===== config.mk =====
export PLATFORM = asap7
export DESIGN_NAME = gray_count_decoder
export DESIGN_NICKNAME = d
export VERILOG_FILES = /design/src/rtl/gray_pkg.sv /design/src/rtl/gray2bin.sv /design/src/rtl/gray_count_decoder.sv
export SDC_FILE = /design/constraint.sdc
export NUM_CORES = 1
export LEC_CHECK = 0
export BUFFER_PORTS_ARGS = -buffer_cell BUFx2_ASAP7_75t_R
export CELL_PAD_IN_SITES_DETAIL_PLACEMENT = 0
export CELL_PAD_IN_SITES_GLOBAL_PLACEMENT = 1
export CORE_ASPECT_RATIO = 1.4
export CORE_MARGIN = 1
export CORE_UTILIZATION = 50
export CORNER = TC
export CTS_BUF_LIST = BUFx4_ASAP7_75t_R BUFx8_ASAP7_75t_R BUFx16f_ASAP7_75t_R
export CTS_CLUSTER_SIZE = 24
export DETAILED_ROUTE_END_ITERATION = 8
export GPL_TIMING_DRIVEN = 0
export PLACE_DENSITY = 0.85
export SLEW_MARGIN = 20
export SYNTH_ARGS = -nofsm -noshare
export SYNTH_HDL_FRONTEND = slang
export SYNTH_SLANG_ARGS = --single-unit

===== constraint.sdc =====
# times in ps, capacitances in fF
create_clock -name clk -period 817 [get_ports clk]
set_input_delay 40.85 -clock clk [delete_from_list [all_inputs] [get_ports clk]]
set_output_delay 40.85 -clock clk [all_outputs]
set_load 1 [all_outputs]

===== src/rtl/gray_pkg.sv =====
// Shared types and constants for the Gray-count receive path.
package gray_pkg;

  // Lock-tracking states of the decoder.
  typedef enum logic [1:0] {
    ACQUIRE = 2'd0,
    TRACK   = 2'd1,
    FAULT   = 2'd2
  } state_t;

  // Classification of one sample-to-sample step.
  localparam logic [1:0] STEP_HOLD = 2'd0;
  localparam logic [1:0] STEP_UP   = 2'd1;
  localparam logic [1:0] STEP_DOWN = 2'd2;
  localparam logic [1:0] STEP_ERR  = 2'd3;

endpackage


===== src/rtl/gray2bin.sv =====
// Combinational Gray-to-binary converter; each binary bit is the XOR of all
// Gray bits at and above its position.
module gray2bin #(
  parameter int WIDTH = 4
) (
  input  logic [WIDTH-1:0] gray,
  output logic [WIDTH-1:0] bin
);

  // Prefix XOR from the MSB down.
  for (genvar i = 0; i < WIDTH; i++) begin : g_bit
    assign bin[i] = ^gray[WIDTH-1:i];
  end

endmodule


===== src/rtl/gray_count_decoder.sv =====
// Samples a Gray count, decodes it to binary and classifies each step as
// up, down, hold or illegal, while tracking lock and counting illegal steps.
module gray_count_decoder
  import gray_pkg::*;
#(
  parameter int WIDTH    = 4,
  parameter int LOCK_CNT = 4,
  parameter int ERR_W    = 8
) (
  input  logic             clk,
  input  logic             reset_n,
  input  logic [WIDTH-1:0] gray_in,
  input  logic             gray_valid,
  input  logic             err_clr,
  output logic [WIDTH-1:0] bin_out,
  output logic             bin_valid,
  output logic             step_up,
  output logic             step_down,
  output logic             step_err,
  output logic             locked,
  output logic [ERR_W-1:0] err_count
);

  localparam int GW = $clog2(LOCK_CNT + 1);

  logic             s1_valid;
  logic [WIDTH-1:0] s1_gray;
  logic             s2_valid;
  logic [WIDTH-1:0] s2_bin;
  logic [WIDTH-1:0] dec_bin;
  logic [WIDTH-1:0] prev_bin;
  logic [WIDTH-1:0] delta;
  logic [1:0]       step_class;
  state_t           state, state_nxt;
  logic [GW-1:0]    good_cnt, good_nxt;
  logic             up_nxt, down_nxt, err_nxt;

  gray2bin #(.WIDTH(WIDTH)) u_gray2bin (
    .gray (s1_gray),
    .bin  (dec_bin)
  );

  // Capture the raw sample, then the decoded value one cycle later.
  always_ff @(posedge clk or negedge reset_n) begin
    if (!reset_n) begin
      s1_valid <= 1'b0;
      s1_gray  <= '0;
      s2_valid <= 1'b0;
      s2_bin   <= '0;
    end else begin
      s1_valid <= gray_valid;
      if (gray_valid) s1_gray <= gray_in;
      s2_valid <= s1_valid;
      if (s1_valid) s2_bin <= dec_bin;
    end
  end

  // Classify the step by the modular distance from the previous sample.
  always_comb begin
    delta = s2_bin - prev_bin;
    if (delta == '0)                 step_class = STEP_HOLD;
    else if (delta == WIDTH'(1))     step_class = STEP_UP;
    else if (delta == {WIDTH{1'b1}}) step_class = STEP_DOWN;
    else                             step_class = STEP_ERR;
  end

  // Lock FSM next state and step flags for the sample now in stage 2.
  always_comb begin
    state_nxt = state;
    good_nxt  = good_cnt;
    up_nxt    = 1'b0;
    down_nxt  = 1'b0;
    err_nxt   = 1'b0;
    if (s2_valid) begin
      if (state != ACQUIRE) begin
        up_nxt   = (step_class == STEP_UP);
        down_nxt = (step_class == STEP_DOWN);
        err_nxt  = (step_class == STEP_ERR);
      end
      case (state)
        ACQUIRE: begin
          state_nxt = TRACK;
          good_nxt  = '0;
        end
        TRACK: begin
          if (step_class == STEP_ERR) begin
            state_nxt = FAULT;
            good_nxt  = '0;
          end
        end
        FAULT: begin
          if (step_class == STEP_ERR) begin
            good_nxt = '0;
          end else if (step_class != STEP_HOLD) begin
            if (good_cnt >= GW'(LOCK_CNT - 1)) begin
              state_nxt = TRACK;
              good_nxt  = '0;
            end else begin
              good_nxt = good_cnt + GW'(1);
            end
          end
        end
        default: begin
          state_nxt = ACQUIRE;
          good_nxt  = '0;
        end
      endcase
    end
  end

  // Output register; flags and bin_out hold between accepted samples.
  always_ff @(posedge clk or negedge reset_n) begin
    if (!reset_n) begin
      bin_valid <= 1'b0;
      bin_out   <= '0;
      prev_bin  <= '0;
      step_up   <= 1'b0;
      step_down <= 1'b0;
      step_err  <= 1'b0;
      state     <= ACQUIRE;
      good_cnt  <= '0;
    end else begin
      bin_valid <= s2_valid;
      state     <= state_nxt;
      good_cnt  <= good_nxt;
      if (s2_valid) begin
        bin_out   <= s2_bin;
        prev_bin  <= s2_bin;
        step_up   <= up_nxt;
        step_down <= down_nxt;
        step_err  <= err_nxt;
      end
    end
  end

  // Saturating illegal-step counter; a clear wins over a same-cycle increment.
  always_ff @(posedge clk or negedge reset_n) begin
    if (!reset_n) begin
      err_count <= '0;
    end else if (err_clr) begin
      err_count <= '0;
    end else if (s2_valid && err_nxt && (err_count != {ERR_W{1'b1}})) begin
      err_count <= err_count + ERR_W'(1);
    end
  end

  assign locked = (state == TRACK);

endmodule


==> results of run 1 <==
layout make-up:
cell class | count | area (um^2)
fill | 257 | 15.72
sequential | 30 | 11.37
multi-input combinational | 91 | 10.16
timing repair buffer | 26 | 1.895
tap | 58 | 1.691
tie | 30 | 1.312
inverter | 26 | 1.254
clock buffer | 5 | 0.5103
buffer | 3 | 0.2916
clock inverter | 3 | 0.1895
critical path: stages, from the launching register on:
cell         delay, ps
DFFASRHQNx1         80
AND2x2              33
FAx1                23
XNOR2x2             42
XNOR2x2             31
NOR3x1              32
OR4x2               66
NAND2x1             16
AND3x2              29
sequential cells by signal, indices dropped and copies added, names as in the netlist:
| signal | count |
|---|---|
| bin_valid | 1 |
| err_count | 8 |
| good_cnt | 2 |
| prev_bin | 4 |
| s1_gray | 4 |
| s1_valid | 1 |
| s2_bin | 4 |
| s2_valid | 1 |
| state | 2 |
| step_down | 1 |
| step_err | 1 |
| step_up | 1 |
cell usage after synthesis:
library cell and number:
XOR2x2 2, XNOR2x2 7, INVx3 1, AOI211x1 2
AO32x1 1, OR4x2 1, AO21x2 1, TIEHIx1 1
AO211x2 1, NAND2x1 13, AO22x1 1, OAI21x1 6
AND2x2 6, AOI22x1 1, AND3x2 3, AO21x1 3
OR2x2 1, OA21x2 13, BUFx6f 1, OR4x1 3
FAx1 1, NOR2x1 8, BUFx2 2, INVx1 23
DFFASRHQNx1 30, XNOR2x1 1, NOR3x1 1, AOI21x1 1
INVx4 2, OA211x2 4, OR3x1 6, OR5x1 2
AND3x1 1, AOI221x1 1
worst min path at each step:
stage,endpoint,startpoint
finish,s1_gray[3],gray_in[3]
global route,s1_gray[3],gray_in[3]
CTS,s1_gray[3],gray_in[3]
detailed placement,s1_valid,gray_valid
global placement,s1_valid,gray_valid
floorplan,bin_valid,reset_n
power by group through the flow:
stage               Combinational (mW)  Clock, mW  Sequential (mW)
finish                          0.0619     0.0277           0.0545
CTS                             0.0622     0.0281           0.0544
global placement                0.0609          0           0.0551
global route                    0.0651     0.0293           0.0550
detailed placement              0.0619          0           0.0555
floorplan                       0.0514          0           0.0542
metrics by stage:
step	area, um^2	util [%]	std cells
2_1_floorplan	24.39	-	180
3_3_place_gp	27.83	62.69	262
3_5_place_dp	27.83	62.69	262
4_1_cts	28.68	64.60	272
5_1_grt	28.68	64.60	272
6_report	28.68	64.60	272
routing by layer:
metal,vias up,track usage [%],share of wire [%]
M7,-,0,0
M2,834,11.22,33
M6,0,0,0
M5,0,2.149,3.3
M4,18,2.857,7.6
M3,71,13.75,56
M1,585,-,-
cell usage in the layout, fill, tap and decap left out, drive strengths merged:
cell type,instances
AOI21,1
AO22,1
NOR3,1
XOR2,2
AOI211,2
AO32,1
AOI22,1
BUF,34
TIEHI,30
NAND2,13
OR3,6
INV,29
XNOR2,8
FA,1
AOI221,1
OR2,1
DFFASRHQN,30
NOR2,8
AO21,4
OA21,13
OR5,2
OR4,4
AND2,6
OA211,4
OAI21,6
AO211,1
AND3,4
cell families after synthesis:
family | share of synthesized area [%]
AND/OR/NAND/NOR | 18.10
AO/OA/AOI/OAI | 17.97
flip-flops | 49.18
buffers and inverters | 6.683
XOR/XNOR | 6.999
adder cells (fa/ha/maj) | 0.8827
other | 0.1892
==> metrics.yaml, run 1 <==
run_status:
  status: "completed"
job:
  max-cap-violations: 0
pwr:
  switchingPower_mw: 0.05510
  ir_drop_mv: 2.129
  p_sw_share_pct: 38.23
  cellLeakagePower_nw: 18.09
  power.share.sequential_pct: 37.8
  p_per_area_nw_per_um2: 5025
  pwr-share-comb_pct: 42.9
  clock_power_share_pct: 19.2
  power.internal_mw: 0.08900
  total_power_mw: 0.1441
critical_path:
  crit_end: "err_count[0]"
  r2r_cells: 8
  reg2reg_slack_ps: 445
  crit_fanout: 8
  cp.required_ps: 854
  arrival_ps: 408
  path_class: "reg2reg"
  reg2reg_from: "s2_bin[0]"
  worstSetupStartpointType: "register"
  startpoint: "s2_bin[0]"
  critPathCaptureType: "register"
  r2r_end: "err_count[0]"
clock_tree:
  clk_path_buf_depth: 2
  postCtsSetupRepairBufs: 0
  numCtsBuffers: 5
  cts-root-buf: "BUFx4"
  cts_max_level: 2
  clock_latency_ps: 54
  path_clk_slew_ps: 20
  postCtsHoldBufs: 2
  cts_tree: "built"
  cts_sinks: 30
  cts_resized: 0
placed_design:
  portBuffers: 24
  dp_hpwl_um: 278.6
  gp_congestion: 0.5195
  place_ws_ps: 449.9
timing:
  fin_setup_tns_ps: 0
  slew_violations: 0
  rsz0062_at_grt: "false"
  finalHoldViolations: 0
  clock.fmax_ghz: 2.692
  worst_pin_slew_ps: 130.3
  fin_crit_sh_pct: 45.48
  fin_crit_ps: 371.5
  finClkSkew_ps: 3.193
  relSlewSlack_pct: 59.30
  worst_slack_ps: 445.5
  finalSetupViolCount: 0
  holdWs_ps: 4.322
global_route:
  grt_max_degree: 31
  grt_pass1_vias: 1510
  gr-total-overflow: 0
  grt.total_usage_pct: 6.190
  grt_pass1_wl_um: 618
worst_hold_path:
  hold_path.class: "in2reg"
  whs_path_depth: 2
floorplanning:
  design.core.area_um2: 44.40
  core.rowCount: 29
  die_area_um2: 77.83
  die_w_um: 7.747
  pin_count: 25
  die_h_um: 10.05
  start_util_pct: 52.09
route:
  wl_m3_um: 205
  vias_per_cell: 5.544
  firstDrtPassIters: 2
  remaining_drc_errors: 0
  dr_wl_m4_um: 28
  wl_per_cell_um: 1.357
  route.final.wire_length_um: 369
  num_vias: 1508
  wl_m2_um: 122
  ant_nets: 0
  drtIter0Drc: 27
synthesis:
  ys_seq_area_share_pct: 49.18
  synth_cell_type_count: 34
  netlist_top_cells_area: "DFFASRHQNx1, OA21x2, NAND2x1"
  ys_warn_count: 1
  synth_area_leader_cell: "DFFASRHQNx1"
  syn_area_um2: 23.12
  ys_ff_latch: 30
  syn-instance-count: 151
  synth_top_area_share_pct: 49.18
  syn_avg_cell_area_um2: 0.1531
cells_and_area:
  nets: 222
  syn_to_final_growth_pct: 24.02
  drive_gt1_share_pct: 36.92
  n_antenna_cell: 0
Note: power is estimated with default switching activity, not from simulation.
==> inputs of run 2 (changes only) <==
--- a/config.mk
+++ b/config.mk
@@ -5,18 +5,19 @@
 export SDC_FILE = /design/constraint.sdc
 export NUM_CORES = 1
 export LEC_CHECK = 0
+export ABC_AREA = 1
 export BUFFER_PORTS_ARGS = -buffer_cell BUFx2_ASAP7_75t_R
 export CELL_PAD_IN_SITES_DETAIL_PLACEMENT = 0
 export CELL_PAD_IN_SITES_GLOBAL_PLACEMENT = 1
 export CORE_ASPECT_RATIO = 1.4
 export CORE_MARGIN = 1
-export CORE_UTILIZATION = 50
+export CORE_UTILIZATION = 47
 export CORNER = TC
 export CTS_BUF_LIST = BUFx4_ASAP7_75t_R BUFx8_ASAP7_75t_R BUFx16f_ASAP7_75t_R
 export CTS_CLUSTER_SIZE = 24
 export DETAILED_ROUTE_END_ITERATION = 8
 export GPL_TIMING_DRIVEN = 0
-export PLACE_DENSITY = 0.85
+export PLACE_DENSITY = 0.81
 export SLEW_MARGIN = 20
 export SYNTH_ARGS = -nofsm -noshare
 export SYNTH_HDL_FRONTEND = slang
==> constraint.sdc (replaced) <==
# times in ps, capacitances in fF
create_clock -name clk -period 388 [get_ports clk]
set_input_delay 19.4 -clock clk [delete_from_list [all_inputs] [get_ports clk]]
set_output_delay 19.4 -clock clk [all_outputs]
set_load 1 [all_outputs]
==> run 2 against run 1 <==
Compared with the run above:
- the run now ends with negative hold slack unresolved
- die area is 24% higher
- sequential share of layout area decreased by 7.7 points
- critical endpoint is now err_count[2]
- largest power group unchanged
- critical path type unchanged
- clock skew about the same
- worst hold slack got worse by 5.4 ps
- core utilization is 3.4 points lower
- combinational power grew to 3.2 times the previous value
==> metrics.yaml, run 2 <==
synthesis:
  synth_area_leader_cell: "DFFASRHQNx1"
  syn_avg_cell_area_um2: 0.1307  # -15%
  syn_area_um2: 28.62  # +24%
  yosysMostFrequentCell: "NAND2x1"
  synth_common_cells: "NAND2x1, NOR2x1, INVx1"
  ys_seq_area_share_pct: 39.74  # -9.4 points
  async_flop_share_pct: 100.0  # unchanged
  synth_flop_cell: "DFFASRHQNx1"
  ys_warn_count: 1  # unchanged
  syn-instance-count: 219  # +45%
  netlist_top_cells_area: "DFFASRHQNx1, NAND2x1, NOR2x1"
  synth_top_area_share_pct: 39.74  # -9.4 points
  ys_ff_latch: 30  # unchanged
  synth_cell_type_count: 27  # -21%
timing:
  rsz0062_at_grt: "false"
  finalHoldViolations: 1  # +1
  relSlewSlack_pct: 58.39  # -0.90 points
  finalSetupViolCount: 0  # unchanged
  finClkSkew_ps: 3.195  # +0.002580 ps
  worst_pin_slew_ps: 133.1  # +2.889 ps
  holdWs_ps: -1.039  # -5.361 ps
  slew_violations: 0  # unchanged
  fin_crit_ps: 368.9  # -2.608 ps
  clock.fmax_ghz: 2.711  # +0.71%
  fin_crit_sh_pct: 95.08  # +50 points
cells_and_area:
  drive_gt1_share_pct: 26.69  # -10 points
  final_common_cell: "BUFx2"
  final_cell_mix: "BUFx2, NAND2x1, NOR2x1, INVx1"
  multi_input_area_um2: 14.96  # +47%
  nets: 305  # +37%
  regMostFlops: "err_count"
  largest_reg_flops: 8  # unchanged
  syn_to_final_growth_pct: 24.50
  fin_area_um2: 35.63  # +24%
  seqCellArea_um2: 11.37  # unchanged
  fill_cells: 355  # +38%
  n_antenna_cell: 0  # unchanged
critical_path:
  arrival_ps: 405  # -3 ps
  reg2reg_from: "s2_bin[0]"
  startpoint: "s2_bin[0]"
  path_class: "reg2reg"
  crit_fanout: 6  # -2
  reg2reg_slack_ps: 19  # -426 ps
  critPathCaptureType: "register"
  worstSetupStartpointType: "register"
  cp.required_ps: 424  # -430 ps
route:
  remaining_drc_errors: 0  # unchanged
  firstDrtPassIters: 2  # unchanged
  drtIter0Drc: 26  # -3.7%
  ant_nets: 0  # unchanged
  vias_per_cell: 5.215  # -5.9%
  wl_m2_um: 166  # +36%
  top_layer: "M5"
  wl_m3_um: 234  # +14%
  route.final.wire_length_um: 446  # +21%
  num_vias: 1888  # +25%
  wl_per_cell_um: 1.232  # -9.2%
  dr_wl_m4_um: 24  # -14%
worst_hold_path:
  hold_path.class: "in2async"
pwr:
  ir_drop_mv: 1.801  # -15%
  p_per_area_nw_per_um2: 10490  # +110%
  total_power_mw: 0.3738  # +160%
  cellLeakagePower_nw: 23.05  # +27%
global_route:
  grt_max_degree: 31  # unchanged
  grt_pass1_wl_um: 763  # +23%
  gr-total-overflow: 0  # unchanged
  grt_pass1_vias: 1823  # +21%
  grt.total_usage_pct: 6.119  # -0.072 points
clock_tree:
  cts_sinks: 30  # unchanged
  cts_max_level: 2  # unchanged
  clk_path_buf_depth: 2  # unchanged
  cts_resized: 0  # unchanged
  clock_latency_ps: 54  # about the same
  cts_tree: "built"
  cts-root-buf: "BUFx4"
  path_clk_slew_ps: 20  # about the same
  numCtsBuffers: 5  # unchanged
run_status:
  failed_checks: "negative hold slack"
  status: "finished with violations"
floorplanning:
  design.core.area_um2: 58.22  # +31%
  die_area_um2: 96.55  # +24%
  die_w_um: 8.595  # +11%
  die_h_um: 11.23  # +12%
  start_util_pct: 49.16  # -2.9 points
  core.rowCount: 33  # +14%
  pin_count: 25  # unchanged
placed_design:
  gp_congestion: 0.4999  # -3.8%
  portBuffers: 24  # unchanged
  dp_hpwl_um: 348.4  # +25%
  placed_cell_area_um2: 33.56  # +21%
job:
  max-cap-violations: 0  # unchanged
-- run 2: cell types whose count changed after synthesis, moves of 4 or more --
| cell | previous run | this run |
|---|---|---|
| NOR2x1 | 8 | 34 |
| NAND2x1 | 13 | 36 |
| AO21x1 | 3 | 16 |
| AOI21x1 | 1 | 14 |
| OA21x2 | 13 | 2 |
| INVx1 | 23 | 32 |
| INVx2 | 0 | 7 |
| AND3x1 | 1 | 7 |
| OR3x1 | 6 | 0 |
| OA211x2 | 4 | 0 |
| XNOR2x2 | 7 | 3 |
-- run 2: cells by family (layout without fill, tap and decap cells) --
logic type / count (synthesis) / after routing / synth area share (%)
xor gates and xnor gates: 9 / 9 / 5.145
and+or+nand+nor: 91 / 91 / 30.36
buffers and inverters: 44 / 92 / 7.845
other: 1 / 30 / 0.1528
adders and majority gates: 1 / 1 / 0.7132
AOI/OAI and AO/OA: 43 / 43 / 16.05
DFF: 30 / 30 / 39.74
-- run 2: critical path, cell delays in order (launching register included) --
cell and delay, ps:
DFFASRHQNx1 66, INVx2 15, NOR2x2 16, FAx1 63, INVx1 25, NOR2x1 19, INVx1 13, NOR2x1 15
OAI21x1 20, NAND3x2 20, OAI21x1 40, NAND2x1 18, NAND2x1 17
-- run 2: area by class of cell --
cell class	instances	area share, %
Sequential cell	30	31.91
Tap cell	66	5.401
Clock buffer	6	1.923
Buffer	3	0.8183
Inverter	41	5.483
Clock inverter	1	0.2046
Timing Repair Buffer	41	8.592
Tie cell	30	3.682
Multi-Input combinational cell	144	41.98
-- run 2: per-layer routing --
metal,global-route usage (%),up-vias
M1,-,788
M2,11.06,1020
M3,14.02,60
M4,2.127,20
M5,2.469,0
M6,0,0
M7,0,-
-- run 2: timing repair --
action | CTS | global route
hold buffers | 10 | 2
setup buffers | 1 | 4
endpoints found under the hold margin | 35 | 2
setup endpoints to repair | 6 | 7
cloned | 0 | 0
pin swaps | 0 | 3
-- run 2: final timing paths --
check | end | cells past startpoint
max in group asynchronous | s1_valid | 2
worst min-delay path | err_count[2] | 2
worst min register to register | good_cnt[1] | 1
worst max register to register | err_count[2] | 12
min in group clk | err_count[6] | 4
worst max-delay path | err_count[2] | 12
-- run 2: stage by stage --
step                      cells  hold slack, ps  setup WS, ps  TNS [ps]  util (%)
final                       362          -1.039         19.07         0     61.21
after global placement      338           25.90        -8.047    -36.07     57.65
after detailed placement    338           25.91        -9.396    -45.28     57.65
after floorplan             248          -1.763         18.06         0         -
after global routing        362           1.113         1.267         0     61.21
after CTS                   356         0.07289         3.833         0     60.36
-- run 2: report_power, final --
group,switching [mW],internal (mW)
logic,0.122,0.0775
registers,0.0169,0.0935
clock network,0.0312,0.0329
==> inputs of run 3 (changes only) <==
--- a/config.mk
+++ b/config.mk
@@ -6,6 +6,7 @@
 export NUM_CORES = 1
 export LEC_CHECK = 0
 export ABC_AREA = 1
+export ABC_CLOCK_PERIOD_IN_PS = 415
 export BUFFER_PORTS_ARGS = -buffer_cell BUFx2_ASAP7_75t_R
 export CELL_PAD_IN_SITES_DETAIL_PLACEMENT = 0
 export CELL_PAD_IN_SITES_GLOBAL_PLACEMENT = 1
==> constraint.sdc (replaced) <==
# times in ps, capacitances in fF
create_clock -name clk -period 415 [get_ports clk]
set_input_delay 20.75 -clock clk [delete_from_list [all_inputs] [get_ports clk]]
set_output_delay 20.75 -clock clk [all_outputs]
set_load 1 [all_outputs]
==> run 3 against run 2 <==
Compared with the run above:
- the run now ends clean
- sequential share of layout area increased by 0.73 points
- critical path depth is the same
- design area shrank 2.3%
- fmax down 7.0%
- critical path type unchanged
- clock-buffer cell count stayed put
- clock power is 6.4% lower
- non-clock buffer count fell by 10
==> metrics.yaml, run 3 (synthesis gave the netlist of run 2 again) <==
clock_tree:
  postCtsHoldBufs: 7  # -3
  cts_sinks: 30  # unchanged
  postCtsSetupRepairBufs: 0  # -1
  path_clk_slew_ps: 20  # about the same
  clk_path_buf_depth: 2  # unchanged
  clock_latency_ps: 54  # about the same
  cts_resized: 0  # unchanged
  cts_tree: "built"
  cts-root-buf: "BUFx4"
  numCtsBuffers: 5  # unchanged
  cts_max_level: 2  # unchanged
timing:
  relSlewSlack_pct: 58.40  # about the same
  slew_violations: 0  # unchanged
  finClkSkew_ps: 3.096  # -0.09891 ps
  worst_pin_slew_ps: 133.1  # -0.01282 ps
  worst_slack_ps: 18.33  # -0.7391 ps
  fin_crit_ps: 396.7  # +27.74 ps
  rsz0062_at_grt: "false"
  finalSetupViolCount: 0  # unchanged
  fin_setup_tns_ps: 0  # unchanged
  finalHoldViolations: 0  # -1
  fin_crit_sh_pct: 95.58  # +0.50 points
  holdWs_ps: 0.3142  # +1.353 ps
  clock.fmax_ghz: 2.521  # -7.0%
critical_path:
  cp.required_ps: 451  # +27 ps
  arrival_ps: 433  # +28 ps
  crit_fanout: 6  # unchanged
  path_class: "reg2reg"
  worstSetupStartpointType: "register"
  critPathCaptureType: "register"
route:
  firstDrtPassIters: 2  # unchanged
  remaining_drc_errors: 0  # unchanged
  route.final.wire_length_um: 440  # -1.3%
  wl_per_cell_um: 1.250  # +1.5%
  num_vias: 1838  # -2.6%
  vias_per_cell: 5.222  # +0.12%
  drtIter0Drc: 21  # -19%
  ant_nets: 0  # unchanged
pwr:
  p_per_area_nw_per_um2: 9860  # -6.0%
  power.share.sequential_pct: 30.7  # +1.2 points
  switchingPower_mw: 0.1575  # -7.3%
  cellLeakagePower_nw: 22.08  # -4.2%
  pwr-share-comb_pct: 51.9  # -1.4 points
  clock_power_share_pct: 17.5  # +0.3 points
  p_sw_share_pct: 45.87  # +0.43 points
  ir_drop_mv: 1.640  # -8.9%
  power.internal_mw: 0.1859  # -8.8%
global_route:
  busiest_layer: "M3"
  grt_util_m3_pct: 13.86  # -0.16 points
  grt.total_usage_pct: 6.074  # -0.045 points
  grt_pass1_vias: 1800  # -1.3%
  grtUsagem4_pct: 2.085  # -0.042 points
  grt_pass1_wl_um: 755  # -1.0%
  grt_max_degree: 31  # unchanged
  use_m2_pct: 10.99  # -0.077 points
  gr-total-overflow: 0  # unchanged
floorplanning:
  die_w_um: 8.595  # unchanged
  die_area_um2: 96.55  # unchanged
  start_util_pct: 49.16  # unchanged
  die_h_um: 11.23  # unchanged
  design.core.area_um2: 58.22  # unchanged
  pin_count: 25  # unchanged
  core.rowCount: 33  # unchanged
cells_and_area:
  final_common_cell: "NAND2x1"
  n_antenna_cell: 0  # unchanged
  largest_reg_flops: 8  # unchanged
  drive_gt1_share_pct: 24.13  # -2.6 points
  fill_cells: 353  # -0.56%
  multi_input_area_um2: 14.96  # unchanged
  final_util_pct: 59.83  # -1.4 points
  final_cell_mix: "NAND2x1, NOR2x1, BUFx2, INVx1"
  syn_to_final_growth_pct: 21.70
  nets: 295  # -3.3%
  regMostFlops: "err_count"
  seqCellArea_um2: 11.37  # unchanged
run_status:
  status: "completed"
placed_design:
  place_ws_ps: 17.60  # +27.00 ps
  portBuffers: 24  # unchanged
  dp_hpwl_um: 348.4  # unchanged
  gp_congestion: 0.4999  # unchanged
worst_hold_path:
  hold_path.class: "in2async"
job:
  max-cap-violations: 0  # unchanged
==> run 3: changes by cell type in the layout (fill, tap and decap cells not counted), sizes merged <==
cell and delta:
BUF -10
==> run 3: worst paths after layout <==
check / from / end / slack, ps / cells past startpoint
worst min-delay path: reset_n / err_count[2] / 0.3 / 2
worst max register to register: s2_bin[0] / err_count[2] / 18 / 12
worst min register to register: good_cnt[1] / good_cnt[1] / 59 / 1
worst max-delay path: s2_bin[0] / err_count[2] / 18 / 12
max in group asynchronous: reset_n / s1_valid / 383 / 2
min in group clk: gray_in[3] / s1_gray[3] / 1 / 3
==> run 3: cell type report <==
cell class | count | share of cell area [%]
multi-input cells | 144 | 42.95
flip-flops and latches | 30 | 32.65
repair buffers | 31 | 6.488
inverters | 41 | 5.609
well taps | 66 | 5.525
tie cells | 30 | 3.767
clock buffers | 6 | 1.967
plain buffers | 3 | 0.8372
clock inverters | 1 | 0.2093
==> run 3: through the flow <==
stage	std cells	area (um^2)	power [mW]
3_5_place_dp	338	33.56	0.2858
5_1_grt	352	34.83	0.3585
2_1_floorplan	248	29.89	0.2573
3_3_place_gp	338	33.56	0.2848
4_1_cts	352	34.83	0.3466
6_report	352	34.83	0.3434
==> run 3: power by group through the flow <==
stage	logic, mW	clock network (mW)	registers [mW]
2_1_floorplan	0.152	0	0.106
4_1_cts	0.180	0.0612	0.105
5_1_grt	0.189	0.0632	0.107
3_3_place_gp	0.178	0	0.107
3_5_place_dp	0.178	0	0.107
6_report	0.178	0.0600	0.105
==> run 3: metal layers <==
| layer | wire length, um | part of all wire [%] | vias to the layer above |
|---|---|---|---|
| M3 | 232 | 53 | 60 |
| M5 | 19 | 4.3 | 0 |
| M7 | 0 | 0 | - |
| M4 | 25 | 5.7 | 20 |
| M2 | 162 | 37 | 990 |
| M6 | 0 | 0 | 0 |
| M1 | - | - | 768 |
==> run 3: worst max-delay path: stages, from the launching register on <==
cell and delay [ps]:
DFFASRHQNx1 84, INVx2 20, NOR2x2 17, FAx1 64
INVx1 25, NOR2x1 21, INVx1 14, NOR2x1 15
OAI21x1 21, NAND3x2 20, OAI21x1 39, NAND2x1 18
NAND2x1 17
